This design was run with a modified .lib file in place of the original IHP SG13G2 PDK's. Gate delays, capacitances and power were changed (see the excerpt below), so these are not the results of the original IHP SG13G2. The PDK's .lef, .gds and wire RC files are unchanged.

**src/rtl/ex_pipe_ctrl.sv**
```systemverilog
// ex_pipe_ctrl: pipeline sequencing controller for the rv32im core.
//
// It generates per-stage register enables and NOP-insertion controls for the
// IF/ID, ID/EX, EX/MEM and MEM/WB registers. It also launches the divider and
// keeps a saturating count of stalled fetch cycles.
//
// State table
//   state    | meaning
//   ---------+-----------------------------------------------------------
//   INIT     | post-reset hold, pipeline frozen for INIT_CYC cycles
//   RUN      | normal issue; resolves mem / div / branch / load-use
//   DIV_WAIT | divide launched, EX frozen until div_done
//   DIV_HOLD | divide finished during a memory stall; result held in EX
//
// Ports
//   clk1, a_reset_n              clock, asynchronous active-low reset
//   id_rs1/id_rs2, id_use_rs1/2  sources of the instruction in ID
//   ex_rd, ex_useRd, ex_is_load  destination info of the instruction in EX
//   ex_div, div_done             divide in EX, divider result pulse
//   br_taken                     EX resolved a taken branch/jump
//   mem_req, mem_ack             data-memory access pending / completing
//   cnt_clr                      synchronous clear of stall_cnt
//   if_en..wb_en                 per-stage register enables
//   id_flush, *_bubble           stage registers capture a NOP
//   div_start                    one-cycle divider launch
//   stall_cnt                    saturating count of stalled fetch cycles

module ex_pipe_ctrl #(
  parameter int W        = 32,
  parameter int R        = 5,
  parameter int INIT_CYC = 2
) (
  input  logic         clk1,
  input  logic         a_reset_n,
  input  logic [R-1:0] id_rs1,
  input  logic [R-1:0] id_rs2,
  input  logic         id_use_rs1,
  input  logic         id_use_rs2,
  input  logic [R-1:0] ex_rd,
  input  logic         ex_useRd,
  input  logic         ex_is_load,
  input  logic         ex_div,
  input  logic         div_done,
  input  logic         br_taken,
  input  logic         mem_req,
  input  logic         mem_ack,
  input  logic         cnt_clr,
  output logic         if_en,
  output logic         id_en,
  output logic         ex_en,
  output logic         mem_en,
  output logic         wb_en,
  output logic         id_flush,
  output logic         ex_bubble,
  output logic         mem_bubble,
  output logic         wb_bubble,
  output logic         div_start,
  output logic [W-1:0] stall_cnt
);

  typedef enum logic [1:0] {
    ST_INIT     = 2'd0,
    ST_RUN      = 2'd1,
    ST_DIV_WAIT = 2'd2,
    ST_DIV_HOLD = 2'd3
  } state_t;

  localparam logic [3:0]   INIT_LAST = 4'(INIT_CYC - 1);
  localparam logic [W-1:0] CNT_ONE   = W'(1);
  localparam logic [W-1:0] CNT_MAX   = '1;

  state_t       state_q, state_d;
  logic [3:0]   init_cnt_q, init_cnt_d;
  logic [W-1:0] stall_cnt_q, stall_cnt_d;

  logic mem_stall;
  logic lu;

  assign mem_stall = mem_req & ~mem_ack;
  assign lu = ex_is_load & ex_useRd & (ex_rd != '0) &
              ((id_use_rs1 & (id_rs1 == ex_rd)) | (id_use_rs2 & (id_rs2 == ex_rd)));

  always_comb begin
    state_d    = state_q;
    init_cnt_d = init_cnt_q;
    if_en      = 1'b0;
    id_en      = 1'b0;
    ex_en      = 1'b0;
    mem_en     = 1'b0;
    wb_en      = 1'b0;
    id_flush   = 1'b0;
    ex_bubble  = 1'b0;
    mem_bubble = 1'b0;
    wb_bubble  = 1'b0;
    div_start  = 1'b0;

    case (state_q)
      ST_INIT: begin
        id_flush   = 1'b1;
        ex_bubble  = 1'b1;
        mem_bubble = 1'b1;
        wb_bubble  = 1'b1;
        if (init_cnt_q == INIT_LAST) begin
          state_d    = ST_RUN;
          init_cnt_d = '0;
        end else begin
          init_cnt_d = init_cnt_q + 4'd1;
        end
      end

      ST_RUN, ST_DIV_HOLD: begin
        if (mem_stall) begin
          wb_en     = 1'b1;
          wb_bubble = 1'b1;
        end else if (state_q == ST_RUN && ex_div) begin
          // Launch cycle already freezes EX so the divide never issues twice.
          div_start  = 1'b1;
          mem_en     = 1'b1;
          wb_en      = 1'b1;
          mem_bubble = 1'b1;
          state_d    = ST_DIV_WAIT;
        end else begin
          // In DIV_HOLD the divide in EX is complete and simply retires here.
          state_d = ST_RUN;
          if_en   = 1'b1;
          id_en   = 1'b1;
          ex_en   = 1'b1;
          mem_en  = 1'b1;
          wb_en   = 1'b1;
          if (br_taken) begin
            id_flush  = 1'b1;
            ex_bubble = 1'b1;
          end else if (lu) begin
            if_en     = 1'b0;
            id_en     = 1'b0;
            ex_bubble = 1'b1;
          end
        end
      end

      ST_DIV_WAIT: begin
        if (mem_stall) begin
          // ex_en stays low so the divider result register keeps its value.
          wb_en     = 1'b1;
          wb_bubble = 1'b1;
          if (div_done) state_d = ST_DIV_HOLD;
        end else if (div_done) begin
          if_en   = 1'b1;
          id_en   = 1'b1;
          ex_en   = 1'b1;
          mem_en  = 1'b1;
          wb_en   = 1'b1;
          state_d = ST_RUN;
        end else begin
          mem_en     = 1'b1;
          wb_en      = 1'b1;
          mem_bubble = 1'b1;
        end
      end

      default: state_d = ST_INIT;
    endcase
  end

  always_comb begin
    stall_cnt_d = stall_cnt_q;
    if (cnt_clr) begin
      stall_cnt_d = '0;
    end else if (state_q != ST_INIT && !if_en && stall_cnt_q != CNT_MAX) begin
      stall_cnt_d = stall_cnt_q + CNT_ONE;
    end
  end

  always_ff @(posedge clk1 or negedge a_reset_n) begin
    if (!a_reset_n) begin
      state_q     <= ST_INIT;
      init_cnt_q  <= '0;
      stall_cnt_q <= '0;
    end else begin
      state_q     <= state_d;
      init_cnt_q  <= init_cnt_d;
      stall_cnt_q <= stall_cnt_d;
    end
  end

  assign stall_cnt = stall_cnt_q;

endmodule

```
**config.mk**
```make
export PLATFORM = ihp-sg13g2
export DESIGN_NAME = ex_pipe_ctrl
export DESIGN_NICKNAME = d
export VERILOG_FILES = /design/src/rtl/ex_pipe_ctrl.sv
export SDC_FILE = /design/constraint.sdc
export NUM_CORES = 1
export LEC_CHECK = 0
export ABC_AREA = 0
export BUFFER_PORTS_ARGS = -buffer_cell sg13g2_buf_2
export CORE_ASPECT_RATIO = 0.75
export CORE_UTILIZATION = 59
export DETAILED_ROUTE_END_ITERATION = 10
export GPL_ROUTABILITY_DRIVEN = 0
export LIB_FILES = /design/modified/sg13g2_stdcell_typ_1p20V_25C.lib
export PLACE_DENSITY = 0.85
export SLEW_MARGIN = 20
export SYNTH_ARGS = -nofsm -noshare
export SYNTH_HDL_FRONTEND = slang
export SYNTH_SLANG_ARGS = --single-unit
export TNS_END_PERCENT = 100
```
**constraint.sdc**
```tcl
create_clock -name clk1 -period 5.3 [get_ports clk1]
set_input_delay 0.265 -clock clk1 [delete_from_list [all_inputs] [get_ports clk1]]
set_output_delay 0.265 -clock clk1 [all_outputs]
set_load 0.005 [all_outputs]
```
**ihp-sg13g2_excerpts/config.mk**
```make
# Some lines of ihp-sg13g2/config.mk
# The design's config.mk overrides what is set with ?=.
export DONT_USE_CELLS += \
sg13g2_lgcp_1 \
sg13g2_sighold \
sg13g2_slgcp_1 \
sg13g2_dfrbp_2
export IO_PLACER_V ?= Metal2
export IO_PLACER_H ?= Metal3
export MIN_ROUTING_LAYER    ?= Metal2
export MAX_ROUTING_LAYER    ?= Metal5
```
**ihp-sg13g2_excerpts/tech.lef**
```lef
# Some lines of ihp-sg13g2/lef/sg13g2_tech.lef
LAYER Metal1
  TYPE ROUTING ;
  DIRECTION HORIZONTAL ;
  PITCH 0.42 ;
  WIDTH 0.16 ;
END Metal1
LAYER Metal2
  TYPE ROUTING ;
  DIRECTION VERTICAL ;
  PITCH 0.48 ;
  WIDTH 0.20 ;
END Metal2
LAYER Metal3
  TYPE ROUTING ;
  DIRECTION HORIZONTAL ;
  PITCH 0.42 ;
  WIDTH 0.20 ;
END Metal3
LAYER Metal4
  TYPE ROUTING ;
  DIRECTION VERTICAL ;
  PITCH 0.48 ;
  WIDTH 0.20 ;
END Metal4
LAYER Metal5
  TYPE ROUTING ;
  DIRECTION HORIZONTAL ;
  PITCH 0.42 ;
  WIDTH 0.20 ;
END Metal5
# Some lines of ihp-sg13g2/lef/sg13g2_stdcell.lef
SITE CoreSite
  CLASS CORE ;
  SIZE 0.48 BY 3.78 ;
END CoreSite
```
**ihp-sg13g2_excerpts/setRC.tcl**
```tcl
# Some lines of ihp-sg13g2/setRC.tcl
# kohm/um and pF/um, for estimates until the routed wires are extracted.
set_layer_rc -layer Metal2 -resistance 2.53519E-03 -capacitance 1.69121E-04
set_layer_rc -layer Metal3 -resistance 1.54329E-03 -capacitance 1.82832E-04
set_layer_rc -layer Metal4 -resistance 6.31424E-04 -capacitance 1.66454E-04
set_layer_rc -layer Metal5 -resistance 6.84051E-04 -capacitance 8.57431E-05
set_wire_rc -signal -resistance 2.07259E-03 -capacitance 1.73072E-04
set_wire_rc -clock -resistance 2.48603E-03 -capacitance 1.44812E-04
```
**ihp-sg13g2_excerpts/modified/cells.lib**
```liberty
/* Modified .lib (not the original IHP SG13G2 values) */
/* An excerpt, not the whole library; the values are the modified ones that the flow read. It holds,
   for a selection of cell families, the type with the most instances after synthesis of run 1. It
   also covers part of the worst setup path after layout of run 1. Some of that path's arcs have
   their delay table, with only the index points near the path's slews and loads. Where several
   tables fit an arc's edges, the slowest sets its delay; tables that set no delay on this path are
   left out. The other tables are samples, cut to their first index points. Everything else is left
   out. */
/* /design/modified/sg13g2_stdcell_typ_1p20V_25C.lib (modified) */
library (sg13g2_stdcell_typ_1p20V_25C) {
  delay_model : table_lookup;
  capacitive_load_unit (1,pf);
  leakage_power_unit : "1pW";
  time_unit : "1ns";
  voltage_unit : "1V";
  input_threshold_pct_fall : 50;
  input_threshold_pct_rise : 50;
  nom_voltage : 1.2;
  output_threshold_pct_fall : 50;
  output_threshold_pct_rise : 50;
  slew_lower_threshold_pct_fall : 20;
  slew_lower_threshold_pct_rise : 20;
  slew_upper_threshold_pct_fall : 80;
  slew_upper_threshold_pct_rise : 80;
  power_lut_template (POWER_7x7ds1) {
    variable_1 : input_transition_time;
    variable_2 : total_output_net_capacitance;
  }
  lu_table_template (TIMING_DELAY_7x7ds1) {
    variable_1 : input_net_transition;
    variable_2 : total_output_net_capacitance;
  }
  power_lut_template (passive_POWER_7x1ds1) {
    variable_1 : input_transition_time;
  }
  cell (sg13g2_a21oi_1) {
    area : 9.072;
    cell_leakage_power : 243.836;
    pin (Y) {
      direction : "output";
      function : "!((A1*A2)+B1)";
      timing () {
        related_pin : "A1";
        timing_sense : negative_unate;
        timing_type : combinational;
        cell_rise (TIMING_DELAY_7x7ds1) {
          index_1 ("0.0186, 0.0966, 0.174");
          index_2 ("0.001, 0.0234, 0.039");
          values ( \
            "0.0680198, 0.259119, 0.389667", \
            "0.105339, 0.306185, 0.437348", \
            "0.125768, 0.345755, 0.478587" \
          );
        }
      }
      internal_power () {
        related_pin : "B1";
        rise_power (POWER_7x7ds1) {
          index_1 ("0.0186, 0.0966, 0.174");
          index_2 ("0.001, 0.0234");
          values ( \
            "0.00383632, 0.00460174", \
            "0.00373463, 0.00417602", \
            "0.00399807, 0.00404506" \
          );
        }
      }
    }
    pin (A1) {
      direction : "input";
      capacitance : 0.00274267;
    }
    pin (A2) {
      direction : "input";
      capacitance : 0.00277504;
    }
    pin (B1) {
      direction : "input";
      capacitance : 0.00261924;
    }
  }
  cell (sg13g2_and3_1) {
    area : 12.7008;
    pin (X) {
      direction : "output";
      function : "(A*B*C)";
      timing () {
        related_pin : "A";
        timing_sense : positive_unate;
        timing_type : combinational;
        cell_rise (TIMING_DELAY_7x7ds1) {
          index_1 ("0.0966, 0.174, 0.3294, 0.6408");
          index_2 ("0.0234, 0.039, 0.0648");
          values ( \
            "0.363985, 0.445407, 0.577545", \
            "0.409404, 0.490866, 0.623403", \
            "0.475498, 0.557113, 0.688944", \
            "0.5768, 0.658617, 0.790184" \
          );
        }
      }
    }
    pin (A) {
      direction : "input";
      capacitance : 0.00218072;
    }
    pin (B) {
      direction : "input";
      capacitance : 0.00216239;
    }
    pin (C) {
      direction : "input";
      capacitance : 0.00216933;
    }
  }
  cell (sg13g2_and4_1) {
    area : 14.5152;
    cell_leakage_power : 246.093;
    pin (X) {
      direction : "output";
      function : "(A*B*C*D)";
      timing () {
        related_pin : "D";
        timing_sense : positive_unate;
        timing_type : combinational;
        cell_rise (TIMING_DELAY_7x7ds1) {
          index_1 ("0.0186, 0.0966, 0.174");
          index_2 ("0.0234, 0.039");
          values ( \
            "0.409428, 0.493197", \
            "0.46156, 0.545096", \
            "0.501256, 0.584772" \
          );
        }
      }
    }
    pin (A) {
      direction : "input";
      capacitance : 0.002038;
    }
    pin (B) {
      direction : "input";
      capacitance : 0.00214638;
    }
    pin (C) {
      direction : "input";
      capacitance : 0.00214242;
    }
    pin (D) {
      direction : "input";
      capacitance : 0.00214927;
    }
  }
  cell (sg13g2_buf_1) {
    area : 7.2576;
    cell_leakage_power : 118.039;
    pin (X) {
      direction : "output";
      function : "A";
      timing () {
        related_pin : "A";
        timing_sense : positive_unate;
        timing_type : combinational;
        cell_fall (TIMING_DELAY_7x7ds1) {
          index_1 ("0.0966, 0.174");
          index_2 ("0.0234, 0.039");
          values ( \
            "0.233103, 0.290419", \
            "0.268081, 0.325576" \
          );
        }
      }
    }
    pin (A) {
      direction : "input";
      capacitance : 0.00160701;
    }
  }
  cell (sg13g2_dfrbpq_1) {
    area : 48.9888;
    cell_leakage_power : 581.988;
    pin (Q) {
      direction : "output";
      function : "IQ";
      timing () {
        related_pin : "CLK";
        timing_sense : non_unate;
        timing_type : rising_edge;
        cell_rise (TIMING_DELAY_7x7ds1) {
          index_1 ("0.0186, 0.0966");
          index_2 ("0.001, 0.0234, 0.039");
          values ( \
            "0.192264, 0.272514, 0.325793", \
            "0.238476, 0.319433, 0.372855" \
          );
        }
      }
    }
    pin (CLK) {
      direction : "input";
      capacitance : 0.00288047;
      internal_power () {
        rise_power (passive_POWER_7x1ds1) {
          index_1 ("0.0186, 0.0966, 0.174");
          values ( \
            "0.010384, 0.0100209, 0.0100457" \
          );
        }
      }
    }
    pin (D) {
      direction : "input";
      capacitance : 0.0014764;
    }
    pin (RESET_B) {
      direction : "input";
      capacitance : 0.00529013;
    }
    ff (IQ,IQN) {
      clear : "RESET_B'";
      clocked_on : "CLK";
      next_state : "D";
    }
  }
  cell (sg13g2_inv_1) {
    area : 5.4432;
    cell_leakage_power : 98.285;
    pin (Y) {
      direction : "output";
      function : "!(A)";
      timing () {
        related_pin : "A";
        timing_sense : negative_unate;
        timing_type : combinational;
        cell_rise (TIMING_DELAY_7x7ds1) {
          index_1 ("0.0186, 0.0966, 0.174");
          index_2 ("0.001, 0.0234, 0.039");
          values ( \
            "0.0355769, 0.146872, 0.221677", \
            "0.0689118, 0.220366, 0.298152", \
            "0.0855646, 0.278582, 0.36544" \
          );
        }
      }
    }
    pin (A) {
      direction : "input";
      capacitance : 0.00206456;
    }
  }
  cell (sg13g2_mux2_1) {
    area : 18.144;
    cell_leakage_power : 327.631;
    pin (X) {
      direction : "output";
      function : "(!S*A0)+(S*A1)";
      timing () {
        related_pin : "S";
        timing_sense : negative_unate;
        timing_type : combinational;
        when : "(A0 * !A1)";
        cell_fall (TIMING_DELAY_7x7ds1) {
          index_1 ("0.0186, 0.0966, 0.174");
          index_2 ("0.001, 0.0234");
          values ( \
            "0.255037, 0.376619", \
            "0.316465, 0.437914", \
            "0.355609, 0.476842" \
          );
        }
      }
    }
    pin (A0) {
      direction : "input";
      capacitance : 0.00261372;
    }
    pin (A1) {
      direction : "input";
      capacitance : 0.00271153;
    }
    pin (S) {
      direction : "input";
      capacitance : 0.00474729;
    }
  }
  cell (sg13g2_nand4_1) {
    area : 10.8864;
    cell_leakage_power : 95.2347;
    pin (Y) {
      direction : "output";
      function : "!(A*B*C*D)";
      timing () {
        related_pin : "D";
        timing_sense : negative_unate;
        timing_type : combinational;
        cell_rise (TIMING_DELAY_7x7ds1) {
          index_1 ("0.174, 0.3294");
          index_2 ("0.001, 0.0234, 0.039");
          values ( \
            "0.0928095, 0.19123, 0.242638", \
            "0.121549, 0.252798, 0.315648" \
          );
        }
      }
    }
    pin (A) {
      direction : "input";
      capacitance : 0.00275619;
    }
    pin (B) {
      direction : "input";
      capacitance : 0.00288993;
    }
    pin (C) {
      direction : "input";
      capacitance : 0.00290791;
    }
    pin (D) {
      direction : "input";
      capacitance : 0.00287937;
    }
  }
  cell (sg13g2_nor2_1) {
    area : 7.2576;
    cell_leakage_power : 179.115;
    pin (Y) {
      direction : "output";
      function : "!(A+B)";
      timing () {
        related_pin : "A";
        timing_sense : negative_unate;
        timing_type : combinational;
        cell_rise (TIMING_DELAY_7x7ds1) {
          index_1 ("0.0186, 0.0966, 0.174");
          index_2 ("0.001, 0.0234, 0.039");
          values ( \
            "0.0612439, 0.252459, 0.383536", \
            "0.0957915, 0.297898, 0.429417", \
            "0.114563, 0.337546, 0.470742" \
          );
        }
      }
    }
    pin (A) {
      direction : "input";
      capacitance : 0.00237173;
    }
    pin (B) {
      direction : "input";
      capacitance : 0.00227687;
    }
  }
  cell (sg13g2_o21ai_1) {
    area : 9.072;
    cell_leakage_power : 173.497;
    pin (Y) {
      direction : "output";
      function : "!((A1+A2)*B1)";
      timing () {
        related_pin : "A1";
        timing_sense : negative_unate;
        timing_type : combinational;
        cell_rise (TIMING_DELAY_7x7ds1) {
          index_1 ("0.0186, 0.0966");
          index_2 ("0.001, 0.0234");
          values ( \
            "0.0775361, 0.259407", \
            "0.110604, 0.296997" \
          );
        }
      }
      internal_power () {
        related_pin : "B1";
        rise_power (POWER_7x7ds1) {
          index_1 ("0.0186, 0.0966");
          index_2 ("0.001, 0.0234, 0.039");
          values ( \
            "0.00201958, 0.00263202, 0.00262293", \
            "0.00183669, 0.00235055, 0.00239703" \
          );
        }
      }
    }
    pin (A1) {
      direction : "input";
      capacitance : 0.00343898;
    }
    pin (A2) {
      direction : "input";
      capacitance : 0.00340741;
    }
    pin (B1) {
      direction : "input";
      capacitance : 0.00327382;
    }
  }
  cell (sg13g2_or3_1) {
    area : 12.7008;
    cell_leakage_power : 192.638;
    pin (X) {
      direction : "output";
      function : "(A+B+C)";
      timing () {
        related_pin : "A";
        timing_sense : positive_unate;
        timing_type : combinational;
        cell_rise (TIMING_DELAY_7x7ds1) {
          index_1 ("0.0186, 0.0966");
          index_2 ("0.001, 0.0234, 0.039");
          values ( \
            "0.0716576, 0.146739, 0.195257", \
            "0.117041, 0.192559, 0.241033" \
          );
        }
      }
    }
    pin (A) {
      direction : "input";
      capacitance : 0.0020235;
    }
    pin (B) {
      direction : "input";
      capacitance : 0.00197155;
    }
    pin (C) {
      direction : "input";
      capacitance : 0.0018744;
    }
  }
  cell (sg13g2_xor2_1) {
    area : 14.5152;
    cell_leakage_power : 332.671;
    pin (X) {
      direction : "output";
      function : "(A^B)";
      timing () {
        related_pin : "A";
        timing_sense : non_unate;
        timing_type : combinational;
        cell_rise (TIMING_DELAY_7x7ds1) {
          index_1 ("0.0186, 0.0966, 0.174");
          index_2 ("0.001, 0.0234, 0.039");
          values ( \
            "0.0599007, 0.19448, 0.286654", \
            "0.0890864, 0.228242, 0.320716", \
            "0.106947, 0.256663, 0.34991" \
          );
        }
      }
    }
    pin (A) {
      direction : "input";
      capacitance : 0.00419405;
    }
    pin (B) {
      direction : "input";
      capacitance : 0.003749;
    }
  }
}
```
# results with the modified .lib
Word-level counts from Yosys, hierarchy flattened
Index checks and enable logic that the tools add are counted.
{ "totals": {"latchBits": 0, "out_inout_bits": 42, "ram_bits": 0, "reg_bits": 38, "input_bits": 27, "mem_count": 0, "romBits": 0, "wordCells": 74} }
{ "op_classes": {"muxes": 40, "bitwise_logic": 8, "magnitude_cmp": 0, "eq_ne": 10, "n_reduce_logical": 11, "div_mod_pow": 0, "shift": 0, "n_addsub": 2, "mul": 0} }
{ "op_table": {"columns": ["cell", "count"], "rows": [
  ["$mux 32", 2],
  ["$add 32x1->32 const B", 1],
  ["$ne 32x32->1 const B", 1],
  ["$mux 1", 24],
  ["$mux 2", 6],
  ["$eq 5x5->1", 2],
  ["$pmux 1 s2", 5],
  ["$and 1x1->1", 6],
  ["$ne 2x2->1 const B", 3],
  ["$pmux 2 s3", 1],
  ["$reduce_bool 5->1", 1],
  ["$add 4x1->4 const B", 1],
  ["$eq 2x2->1 const B", 2],
  ["$eq 4x1->1 const B", 1],
  ["$mux 4", 1],
  ["$reduce_bool 2->1", 2],
  ["$logic_and 1x1->1", 3],
  ["$pmux 1 s3", 1],
  ["$reduce_and 3->1", 1],
  ["$reduce_or 3->1", 1],
  ["$eq 2x1->1 const B", 1],
  ["$logic_not 2->1", 1],
  ["$reduce_or 2->1", 1],
  ["$logic_not 1->1", 1],
  ["2 further kinds", 2]
]} }

Logic depth before layout (Yosys ltp)
Gate-level depths: netlist of run 1.
{ "depth": {"depth_word": 14, "depth_mapped": 9, "ltp_nobuf": 6} }

Worst setup path before layout of run 1
No wires, ideal clock.
{ "synth_path": {"path_kind": "reg-to-reg", "from": "register stall_cnt_q[0] (netlist: stall_cnt[0])", "to": "register stall_cnt_q[6] (netlist: stall_cnt[6])", "path_stages_with_launch": 10, "required_time_ns": 5.138, "synth_period_minus_slack_ns": 2.312, "setup_slack_ns": 2.988, "setup_ns": 0.162, "arrival_ns": 2.150, "n_path_buf": 3, "path_cell_list": "dfrbpq_1 -> and4_1 -> and4_1 -> buf_8 -> and3_1 -> buf_8 -> nand2b_1 -> buf_2 -> nand4_1 -> mux2_1"} }
{ "synth_between": {"elab_chain_len": 3, "word_cells_on_any_way": 6, "cone_classes": "add/sub (1); eq/ne (1); mux (2); reduce/logical (2)"} }
{ "synth_rtl": {"columns": ["element", "line", "source"], "rows": [
  ["start: declaration", "74", "logic [W-1:0] stall_cnt_q, stall_cnt_d;"],
  ["start signal: assignment", "182", "stall_cnt_q <= stall_cnt_d;"],
  ["$add 32x1->32 / $ne 32x32->1 (equally long branches)", "170, 169", null],
  ["$mux 32 / $logic_and 1x1->1 (equally long branches)", "169", "end else if (state_q != ST_INIT && !if_en && stall_cnt_q != CNT_MAX) begin"],
  ["$mux 32 / $reduce_bool 2->1 (equally long branches)", null, null]
]} }
Several ways; a longest one is shown, not always the timed one. The select of a mux whose other input is x is not followed.
A chain may end at the register's enable or synchronous reset.

Final worst setup path of run 1
{ "layout_path": {"from": "register stall_cnt_q[0] (netlist: stall_cnt[0])", "to": "register stall_cnt_q[8] (netlist: stall_cnt[8])"} }
Same word-level chain as after synthesis.

Use of the excerpt's cells after synthesis of run 1
{ "synth_cells_by_type": {"columns": ["cell_type", "count", "total_area_um2"], "rows": [
  ["dfrbpq_1", 38, 1861.6],
  ["o21ai_1", 32, 290.3],
  ["a21oi_1", 27, 244.9],
  ["nand4_1", 21, 228.6],
  ["nor2_1", 20, 145.2],
  ["buf_1", 16, 116.1],
  ["inv_1", 16, 87.1],
  ["mux2_1", 12, 217.7],
  ["or3_1", 10, 127.0],
  ["xor2_1", 8, 116.1],
  ["and4_1", 7, 101.6],
  ["and3_1", 4, 50.8],
  ["types not in the excerpt (19)", 87, 923.5],
  ["total", 298, 4510.6]
]} }

Worst setup path after layout of run 1, arc by arc
With extracted wires. A load is pins plus wire; the timer also models wire resistance, so a delay can differ from the table's value at that load.
{ "layout_launch": {"path_kind": "reg-to-reg", "launch_clock_arrival_ns": 0.3613} }
{ "layout_path_arcs": {"columns": ["cell_type", "arc", "edge_in_out", "wire_delay_in_ns", "in_slew_ns", "fanout", "load_pF", "arc_delay_ns", "t_out_ns"], "rows": [
  ["dfrbpq_1", "CLK -> Q", "rise -> rise", 0.0000, 0.0675, 7, 0.0284, 0.3189, 0.6802],
  ["and4_1", "B -> X", "rise -> rise", 0.0003, 0.1486, 4, 0.0148, 0.4138, 1.0943],
  ["and4_1", "D -> X", "rise -> rise", 0.0001, 0.1542, 7, 0.0318, 0.5359, 1.6302],
  ["and3_1", "A -> X", "rise -> rise", 0.0002, 0.2683, 8, 0.0381, 0.5260, 2.1564],
  ["nand2b_1", "B -> Y", "rise -> fall", 0.0002, 0.3050, 4, 0.0164, 0.2064, 2.3630],
  ["buf_1", "A -> X", "fall -> fall", 0.0001, 0.1529, 8, 0.0378, 0.3112, 2.6742],
  ["nand4_1", "D -> Y", "fall -> rise", 0.0007, 0.2016, 1, 0.0072, 0.1270, 2.8019],
  ["mux2_1", "S -> X", "rise -> fall", 0.0001, 0.0908, 1, 0.0022, 0.3184, 3.1203]
]} }
{ "layout_capture": {"arrival_ns": 3.1204, "required_time_ns": 5.5180, "setup_slack_ns": 2.3977} }

# results with the modified .lib
==> run_results.csv, run 1 <==
group,metric,value,unit
finish,layout.nets,408,
timing,rsz0062_at_grt,"false",
clocking,cts_tree,"built",
pwr,p_leak,247,nW
logic_synthesis,mappedNetlistArea,4510,um2
clocking,clkTransAtPathRegs,0.07,ns
drt,wl_metal4,240,um
timing,timing_max_transition_violations_final,0,
grt,grt_max_degree,9,
finish,final_area,5280,um2
clocking,clock-sinks,38,
finish,fillCellCount,344,
outcome,status,"completed",
grt,grt_use_total,8.84,%
timing,post-route-period-util,54.8,%
drt,post_drt_wl_per_cell,24.9,um
clocking,cts_htree_levels,3,
placement,port_buffers,68,
critical_path,crit_type,"reg -> reg",
placement,dp.cells,370,
clocking,clockBufferDepth,2,
finish,drive_gt1_share,21.5,%
pwr,finalPower,731,uW
drt,metal2_length,4.71,mm
grt,grt_pass1_vias,2508,
logic_synthesis,ys_ff_latch,38,
floorplanning,io-pin-count,69,
pwr,pwr_density_cell,138,nW/um2
floorplanning,tapCellCount,0,
clocking,clk_latency,0.37,ns
floorplanning,die_h,111,um
grt,antenna_found_initial,0,
timing,max_slew_margin,84.9,%
finish,final_cells,381,
critical_path,regToRegSetupSlack,2.40,ns
timing,fin_tns_setup,0,ns
floorplanning,die_area,15100,um2
finish,diodes,0,
timing,fmax,345,MHz
floorplanning,die_x,136,um
clocking,cts_root_buffer,"buf_4",
finish,syn2layout_area_growth,17.1,%
drt,routed_wl,9.50,mm
logic_synthesis,yosysTopAreaCellShare,41.3,%
placement,hpwl,7.58,mm
logic_synthesis,yosysTopAreaCell,"dfrbpq_1",
timing,min_period,2.90,ns
clocking,cts_made_buffers,9,
timing,hold_viol,0,
logic_synthesis,synth.distinct_cells,31,
critical_path,critPathMaxFanout,8,
logic_synthesis,yosys-top-cells-area,"dfrbpq_1 (41%), o21ai_1 (6.4%), a21oi_1 (5.4%)",
critical_path,end_kind,"flop",
timing,setup_violations,0,
grt,grt_first_pass_wirelength,15.4,mm
floorplanning,initial_core_util,62.6,%
grt,grt-ovfl-total,0,
timing,finClkSkew,0.00842,ns
clocking,cts_resized,0,
min_path,worstHoldPathType,"in -> async",
critical_path,required,5.52,ns
critical_path,r2r-start,"stall_cnt[0]",
logic_synthesis,ys_seq_area_share,41.3,%
clocking,cts_hold_buf,0,
flow_run,max_cap_viol_count,0,
floorplanning,design.core.area,7200,um2
critical_path,rr_worst_depth,7,
logic_synthesis,synth_warnings,1,
drt,vias,2430,
logic_synthesis,synthCells,298,
logic_synthesis,syn_avg_cell_area,15.1,um2
drt,drt_iter0_markers,130,
drt,drt_first_pass_iters,4,
drt,drtAntennaViolNets,0,
floorplanning,fp-row-count,19,
drt,routed_via_density,6.38,
logic_synthesis,synth_fp_nets,325,
placement,dpl_cell_area,5120,um2
clocking,postCtsSetupBuffers,0,
drt,drcViolationCount,0,
timing,fanout_violations,0,
drt,wl_metal3,4.54,mm
timing,tightest_slew,0.380,ns
critical_path,worstPathArrival,3.12,ns
critical_path,reg2reg_to,"stall_cnt[8]",
critical_path,start_kind,"flop",
pwr,max-vdd-ir-drop,0.00188,V
[cell type report]
cell class,instances,area (um2),area share [%]
clock buffer,11,160,3.02
inverter,16,87.1,1.65
multi-input combinational,225,2390,45.2
sequential,38,1860,35.2
timing repair buffer,91,784,14.8
[cell usage in the layout (no fill, tap or decap), types with 5 or more instances in the layout]
cell	netlist	final
xnor2_1	5	5
or3_1	10	10
buf_4	0	11
dfrbpq_1	38	38
and4_1	7	7
nor2b_1	13	13
buf_1	16	23
nand2_1	10	10
nand4_1	21	21
a21oi_1	27	27
o21ai_1	32	32
buf_2	1	68
inv_1	16	16
nor3_1	7	7
nor4_1	9	9
nor2_1	20	20
nand3_1	13	13
xor2_1	8	8
mux2_1	12	12
[logic make-up after synthesis]
group           Yosys count  share of synthesized area, %
mux                      12                          4.83
buf+inv                  35                          5.75
xor+xnor                 13                          4.18
simple gates            133                          29.7
compound gates           67                          14.3
flops                    38                          41.3
[power by group]
part           switching [mW]  internal (mW)
combinational          0.0813         0.0858
sequential             0.0140          0.395
clock                  0.0622         0.0925
total                   0.157          0.573
[worst max-delay path: stages (launching register included)]
cell	delay [ns]
dfrbpq_1	0.32
and4_1	0.41
and4_1	0.54
and3_1	0.53
nand2b_1	0.21
buf_1	0.31
nand4_1	0.13
mux2_1	0.32
[synth_stat cells]
library cell  number
dfrbpq_1          38
o21ai_1           32
a21oi_1           27
nand4_1           21
nor2_1            20
buf_1             16
inv_1             16
nand3_1           13
nor2b_1           13
mux2_1            12
nand2_1           10
or3_1             10
nor4_1             9
xor2_1             8
and4_1             7
nor3_1             7
xnor2_1            5
a221oi_1           4
and2_1             4
and3_1             4
nand2b_1           4
or4_1              4
or2_1              3
a21o_1             2
buf_8              2
nand3b_1           2
a21oi_2            1
a22oi_1            1
and2_2             1
buf_2              1
nor4_2             1
[how the worst max path moves through the flow]
| stage | depth (start not counted) | start | slack [ns] | to |
|---|---|---|---|---|
| after floorplan | 9 | stall_cnt[0] | 2.99 | stall_cnt[6] |
| after global placement | 7 | stall_cnt[0] | 2.56 | stall_cnt[8] |
| after detailed placement | 9 | ex_rd[2] | 2.43 | stall_cnt[29] |
| after CTS | 9 | state_q[0] | 2.47 | stall_cnt[29] |
| after global routing | 9 | state_q[0] | 2.22 | stall_cnt[29] |
| final | 7 | stall_cnt[0] | 2.40 | stall_cnt[8] |
[registers in the layout, summed over array words and instances (netlist names)]
name / count
init_cnt_q: 4
stall_cnt: 32
state_q: 2
[metrics by stage]
step | worst slack [ns] | hold slack [ns] | utilization (%)
after floorplan | 2.99 | 0.302 | -
after global placement | 2.56 | 0.314 | 71.1
after detailed placement | 2.43 | 0.343 | 71.1
after CTS | 2.47 | 0.205 | 73.3
after global routing | 2.22 | 0.189 | 73.3
final | 2.40 | 0.216 | 73.3
[routing by layer]
metal   GRT usage, %  share of wire [%]  vias to the layer above
Metal5             0              0.095                        -
Metal4             0                2.5                        2
Metal3          15.3                 48                       48
Metal2          20.5                 50                     1102
Metal1             -                  -                     1278
(Power assumes the default switching activity.)
==> run 2: changes to the inputs <==
--- a/config.mk
+++ b/config.mk
@@ -8,11 +8,11 @@
 export ABC_AREA = 0
 export BUFFER_PORTS_ARGS = -buffer_cell sg13g2_buf_2
 export CORE_ASPECT_RATIO = 0.75
-export CORE_UTILIZATION = 59
+export CORE_UTILIZATION = 55
 export DETAILED_ROUTE_END_ITERATION = 10
 export GPL_ROUTABILITY_DRIVEN = 0
 export LIB_FILES = /design/modified/sg13g2_stdcell_typ_1p20V_25C.lib
-export PLACE_DENSITY = 0.85
+export PLACE_DENSITY = 0.79
 export SLEW_MARGIN = 20
 export SYNTH_ARGS = -nofsm -noshare
 export SYNTH_HDL_FRONTEND = slang
==> constraint.sdc (replaced) <==
create_clock -name clk1 -period 2.8 [get_ports clk1]
set_input_delay 0.14 -clock clk1 [delete_from_list [all_inputs] [get_ports clk1]]
set_output_delay 0.14 -clock clk1 [all_outputs]
set_load 0.005 [all_outputs]
# results with the modified .lib
==> run_results.csv, run 2 (same netlist as run 1, synthesis figures left out) <==
group,metric,value,unit
drt,vias,2448,
critical_path,critPathMaxFanout,7,
placement,hpwl,7.57,mm
grt,antenna_found_initial,0,
critical_path,end_kind,"flop",
finish,final_area,5310,um2
clocking,clock-sinks,38,
drt,drtAntennaViolNets,0,
grt,grt_use_total,8.32,%
clocking,clockBufferDepth,2,
timing,finClkSkew,0.0158,ns
critical_path,reg2reg_to,"stall_cnt[29]",
timing,setup_violations,0,
clocking,cts_tree,"built",
timing,fin_tns_setup,0,ns
finish,diodes,0,
clocking,cts_resized,0,
critical_path,required,3.05,ns
floorplanning,die_area,15800,um2
floorplanning,die_x,140,um
finish,layout_commonest_cell,"buf_2",
finish,syn2layout_area_growth,17.6,%
timing,tightest_slew,0.389,ns
drt,top_layer,"Metal5",
critical_path,start_kind,"flop",
placement,dp.cells,373,
critical_path,r2r-start,"stall_cnt[0]",
pwr,p_leak,325,nW
timing,fanout_violations,0,
finish,final_cells,384,
floorplanning,io-pin-count,69,
critical_path,rr_worst_depth,5,
placement,port_buffers,68,
floorplanning,die_h,113,um
clocking,cts_made_buffers,9,
drt,drt_first_pass_iters,4,
drt,wl_metal3,4.51,mm
timing,min_period,2.55,ns
timing,timing_max_transition_violations_final,0,
drt,drcViolationCount,0,
clocking,clkTransAtPathRegs,0.08,ns
outcome,status,"completed",
timing,fin_hold_ws,0.0714,ns
finish,largest_reg_flops,32,
flow_run,max_cap_viol_count,0,
grt,grt_first_pass_wirelength,15.0,mm
grt,grt-ovfl-total,0,
critical_path,worstSetupEndpoint,"stall_cnt[29]",
finish,drive_gt1_share,21.6,%
timing,hold_viol,0,
floorplanning,tapCellCount,0,
drt,drt_iter0_markers,152,
clocking,cts_hold_buf,0,
timing,post-route-period-util,91.1,%
drt,metal2_length,4.69,mm
floorplanning,initial_core_util,57.3,%
clocking,cts_htree_levels,3,
floorplanning,design.core.area,7870,um2
min_path,worstHoldPathType,"in -> async",
finish,layout.nets,411,
drt,routed_via_density,6.38,
timing,fmax,392,MHz
clocking,cts_root_buffer,"buf_4",
clocking,postCtsSetupBuffers,0,
floorplanning,fp-row-count,20,
grt,grt_pass1_vias,2507,
timing,rsz0062_at_grt,"false",
clocking,clk_latency,0.40,ns
pwr,max-vdd-ir-drop,0.00322,V
critical_path,regToRegSetupSlack,0.25,ns
drt,routed_wl,9.40,mm
placement,dpl_cell_area,5150,um2
drt,post_drt_wl_per_cell,24.5,um
grt,grt_max_degree,9,
critical_path,cp-startpoint,"stall_cnt[0]",
finish,final_cell_mix,"buf_2 (69), dfrbpq_1 (38), o21ai_1 (32)",
pwr,pwr_density_cell,262,nW/um2
drt,wl_metal4,202,um
timing,max_slew_margin,84.5,%
critical_path,crit_type,"reg -> reg",
critical_path,worstPathArrival,2.80,ns
==> run 2: cell types whose count changed in the layout (fill, tap and decap cells not counted) <==
cell,change
buf_2,+1
buf_1,+2
==> run 2: where the power goes <==
| group | internal, mW | switching (mW) |
|---|---|---|
| Clock | 0.175 | 0.124 |
| Combinational | 0.164 | 0.151 |
| Sequential | 0.747 | 0.0271 |
| Total | 1.09 | 0.302 |
==> run 2: per-layer routing <==
layer   up-vias  GRT usage, %
Metal2     1104          19.6
Metal5        -             0
Metal3       57          14.3
Metal1     1283             -
Metal4        4             0
==> run 2: metrics by stage <==
step / utilization (%) / power, mW / setup slack, ns
after floorplan: - / 0.973 / 0.488
after global placement: 65.3 / 1.10 / 0.426
after detailed placement: 65.3 / 1.10 / 0.319
after CTS: 67.4 / 1.39 / 0.273
after global routing: 67.4 / 1.45 / 0.0296
final: 67.4 / 1.39 / 0.250
==> run 2: worst min path at each step <==
| stage | from | end | slack, ns | cells past startpoint |
|---|---|---|---|---|
| 4_1_cts | a_reset_n | stall_cnt[13] | 0.07 | 1 |
| 3_5_place_dp | init_cnt_q[3] | init_cnt_q[3] | 0.32 | 1 |
| 6_report | a_reset_n | stall_cnt[13] | 0.07 | 1 |
| 2_1_floorplan | a_reset_n | init_cnt_q[0] | 0.26 | 0 |
| 5_1_grt | a_reset_n | stall_cnt[13] | 0.05 | 1 |
| 3_3_place_gp | init_cnt_q[3] | init_cnt_q[3] | 0.32 | 1 |
==> run 2: critical path: stages, from the launching register on <==
cell,delay (ns)
dfrbpq_1,0.31
and4_1,0.42
and4_1,0.54
nand4_1,0.39
nor4_1,0.33
mux2_1,0.40
==> run 2: final cells by class <==
type                            instances  area (um2)
Clock buffer                           11         160
Fill cell                             413        2570
Inverter                               16        87.1
Multi-Input combinational cell        225        2390
Sequential cell                        38        1860
Timing Repair Buffer                   94         807
==> run 3: changes to the inputs <==
--- a/config.mk
+++ b/config.mk
@@ -7,7 +7,6 @@
 export LEC_CHECK = 0
 export ABC_AREA = 0
 export BUFFER_PORTS_ARGS = -buffer_cell sg13g2_buf_2
-export CORE_ASPECT_RATIO = 0.75
 export CORE_UTILIZATION = 55
 export DETAILED_ROUTE_END_ITERATION = 10
 export GPL_ROUTABILITY_DRIVEN = 0
# results with the modified .lib
==> run_results.csv, run 3 (same netlist as run 1, synthesis figures left out) <==
group,metric,value,unit
clocking,cts_hold_buf,0,
placement,port_buffers,68,
pwr,clock_power_share,20.7,%
timing,setup_ws,0.226,ns
clocking,clock-sinks,38,
critical_path,crit_type,"reg -> reg",
finish,largest_reg_flops,32,
clocking,clk_latency,0.37,ns
timing,min_period,2.57,ns
placement,hpwl,7.37,mm
finish,layout_commonest_cell,"buf_2",
finish,syn2layout_area_growth,18.2,%
clocking,clockBufferDepth,2,
grt,grt.metal4_usage,0,%
floorplanning,initial_core_util,57.5,%
timing,timing_max_transition_violations_final,0,
floorplanning,die_area,15800,um2
floorplanning,tapCellCount,0,
pwr,pwr-share-comb,23.2,%
grt,antenna_found_initial,0,
outcome,status,"completed",
clocking,cts_htree_levels,3,
drt,post_drt_wl_per_cell,23.7,um
drt,drt_first_pass_iters,4,
placement,dp.cells,374,
critical_path,end_kind,"flop",
critical_path,critPathMaxFanout,7,
clocking,cts_made_buffers,9,
critical_path,cp_cell_sequence,"and4_1 -> and4_1 -> nand4_1 -> buf_1 -> nor3_1 -> mux2_1",
pwr,p_sw_share,21.2,%
timing,fin_tns_setup,0,ns
critical_path,start_kind,"flop",
drt,routed_wl,9.21,mm
grt,grt_use_total,8.13,%
floorplanning,die_x,126,um
drt,vias,2450,
timing,hold_viol,0,
grt,grt_first_pass_wirelength,14.7,mm
finish,final_util,68.0,%
timing,max_slew_margin,84.8,%
floorplanning,fp-row-count,23,
grt,grt-ovfl-total,0,
finish,diodes,0,
critical_path,worstPathArrival,2.80,ns
pwr,p_leak,318,nW
clocking,cts_root_buffer,"buf_4",
drt,drcViolationCount,0,
critical_path,cp_slowest_stage_delay,0.55,ns
grt,grt_pass1_vias,2405,
placement,pre_cts_ws,0.285,ns
timing,fanout_violations,0,
timing,setup_violations,0,
flow_run,max_cap_viol_count,0,
pwr,pwr_density_cell,259,nW/um2
timing,fmax,389,MHz
finish,final_cell_mix,"buf_2 (68), dfrbpq_1 (38), o21ai_1 (32)",
grt,use_metal3,12.5,%
timing,tightest_slew,0.381,ns
finish,drive_gt1_share,21.1,%
timing,finClkSkew,0.00802,ns
finish,final_cells,388,
drt,routed_via_density,6.31,
clocking,cts_tree,"built",
finish,layout.nets,415,
critical_path,cp_slowest_cell,"and4_1",
pwr,power.internal,1.09,mW
pwr,p_seq_share,56.0,%
grt,grt_max_degree,9,
timing,rsz0062_at_grt,"false",
clocking,clkTransAtPathRegs,0.07,ns
floorplanning,die_h,126,um
floorplanning,design.core.area,7850,um2
critical_path,required,3.02,ns
floorplanning,io-pin-count,69,
drt,drtAntennaViolNets,0,
pwr,finalPower,1.38,mW
grt,gr-usage-metal2,21.1,%
timing,post-route-period-util,91.9,%
min_path,worstHoldPathType,"in -> async",
pwr,max-vdd-ir-drop,0.00428,V
grt,grt-busiest-layer,"Metal2",
pwr,p_switching,293,uW
critical_path,critPathMostFrequentCell,"and4_1",
drt,drt_iter0_markers,202,
[run 3: cell types whose count changed in the layout (fill, tap and decap cells not counted)]
cell and change:
buf_1 +5, buf_2 -1
[run 3: what timing repair did]
item,4_1_cts,5_1_grt
resized for setup,0,0
endpoints found under the setup margin,0,1
setup buffers,0,3
[run 3: cell type report]
| cell class | count | area, um2 |
|---|---|---|
| flip-flops and latches | 38 | 1860 |
| multi-input cells | 225 | 2390 |
| fillers | 400 | 2510 |
| clock buffers | 11 | 160 |
| repair buffers | 98 | 835 |
| inverters | 16 | 87.1 |
[run 3: power groups by stage]
stage                     combinational (mW)  sequential [mW]  clock, mW
after floorplan                        0.196            0.777          0
after global placement                 0.313            0.785          0
after detailed placement               0.319            0.787          0
after CTS                              0.321            0.772      0.294
after global routing                   0.354            0.776      0.320
final                                  0.321            0.773      0.286
[run 3: worst paths after layout]
check	start	endpoint	depth (start not counted)	slack, ns
max	stall_cnt[0]	stall_cnt[26]	6	0.23
min	a_reset_n	stall_cnt[19]	1	0.13
max reg2reg	stall_cnt[0]	stall_cnt[26]	6	0.23
min reg2reg	init_cnt_q[3]	init_cnt_q[3]	1	0.35
max in group asynchronous	a_reset_n	state_q[0]	3	1.85
min in group clk1	cnt_clr	stall_cnt[12]	3	0.16
[run 3: per-layer routing]
metal / wire, um / vias up
Metal4: 246 / 0
Metal1: - / 1289
Metal5: 0 / -
Metal2: 4770 / 1115
Metal3: 4190 / 46
[run 3: per-stage QoR]
step | hold WS (ns) | instance area, um2
3_3_place_gp | 0.314 | 5150
4_1_cts | 0.129 | 5310
5_1_grt | 0.104 | 5330
3_5_place_dp | 0.329 | 5150
2_1_floorplan | 0.259 | 4510
6_report | 0.128 | 5330
[run 3: worst max-delay path, delay by kind of cell, from the launching register on]
| kind | cells | cell delay, ns |
|---|---|---|
| buffers and inverters | 1 | 0.23 |
| flip-flops | 1 | 0.31 |
| multiplexers | 1 | 0.38 |
| AND/OR/NAND/NOR | 4 | 1.50 |
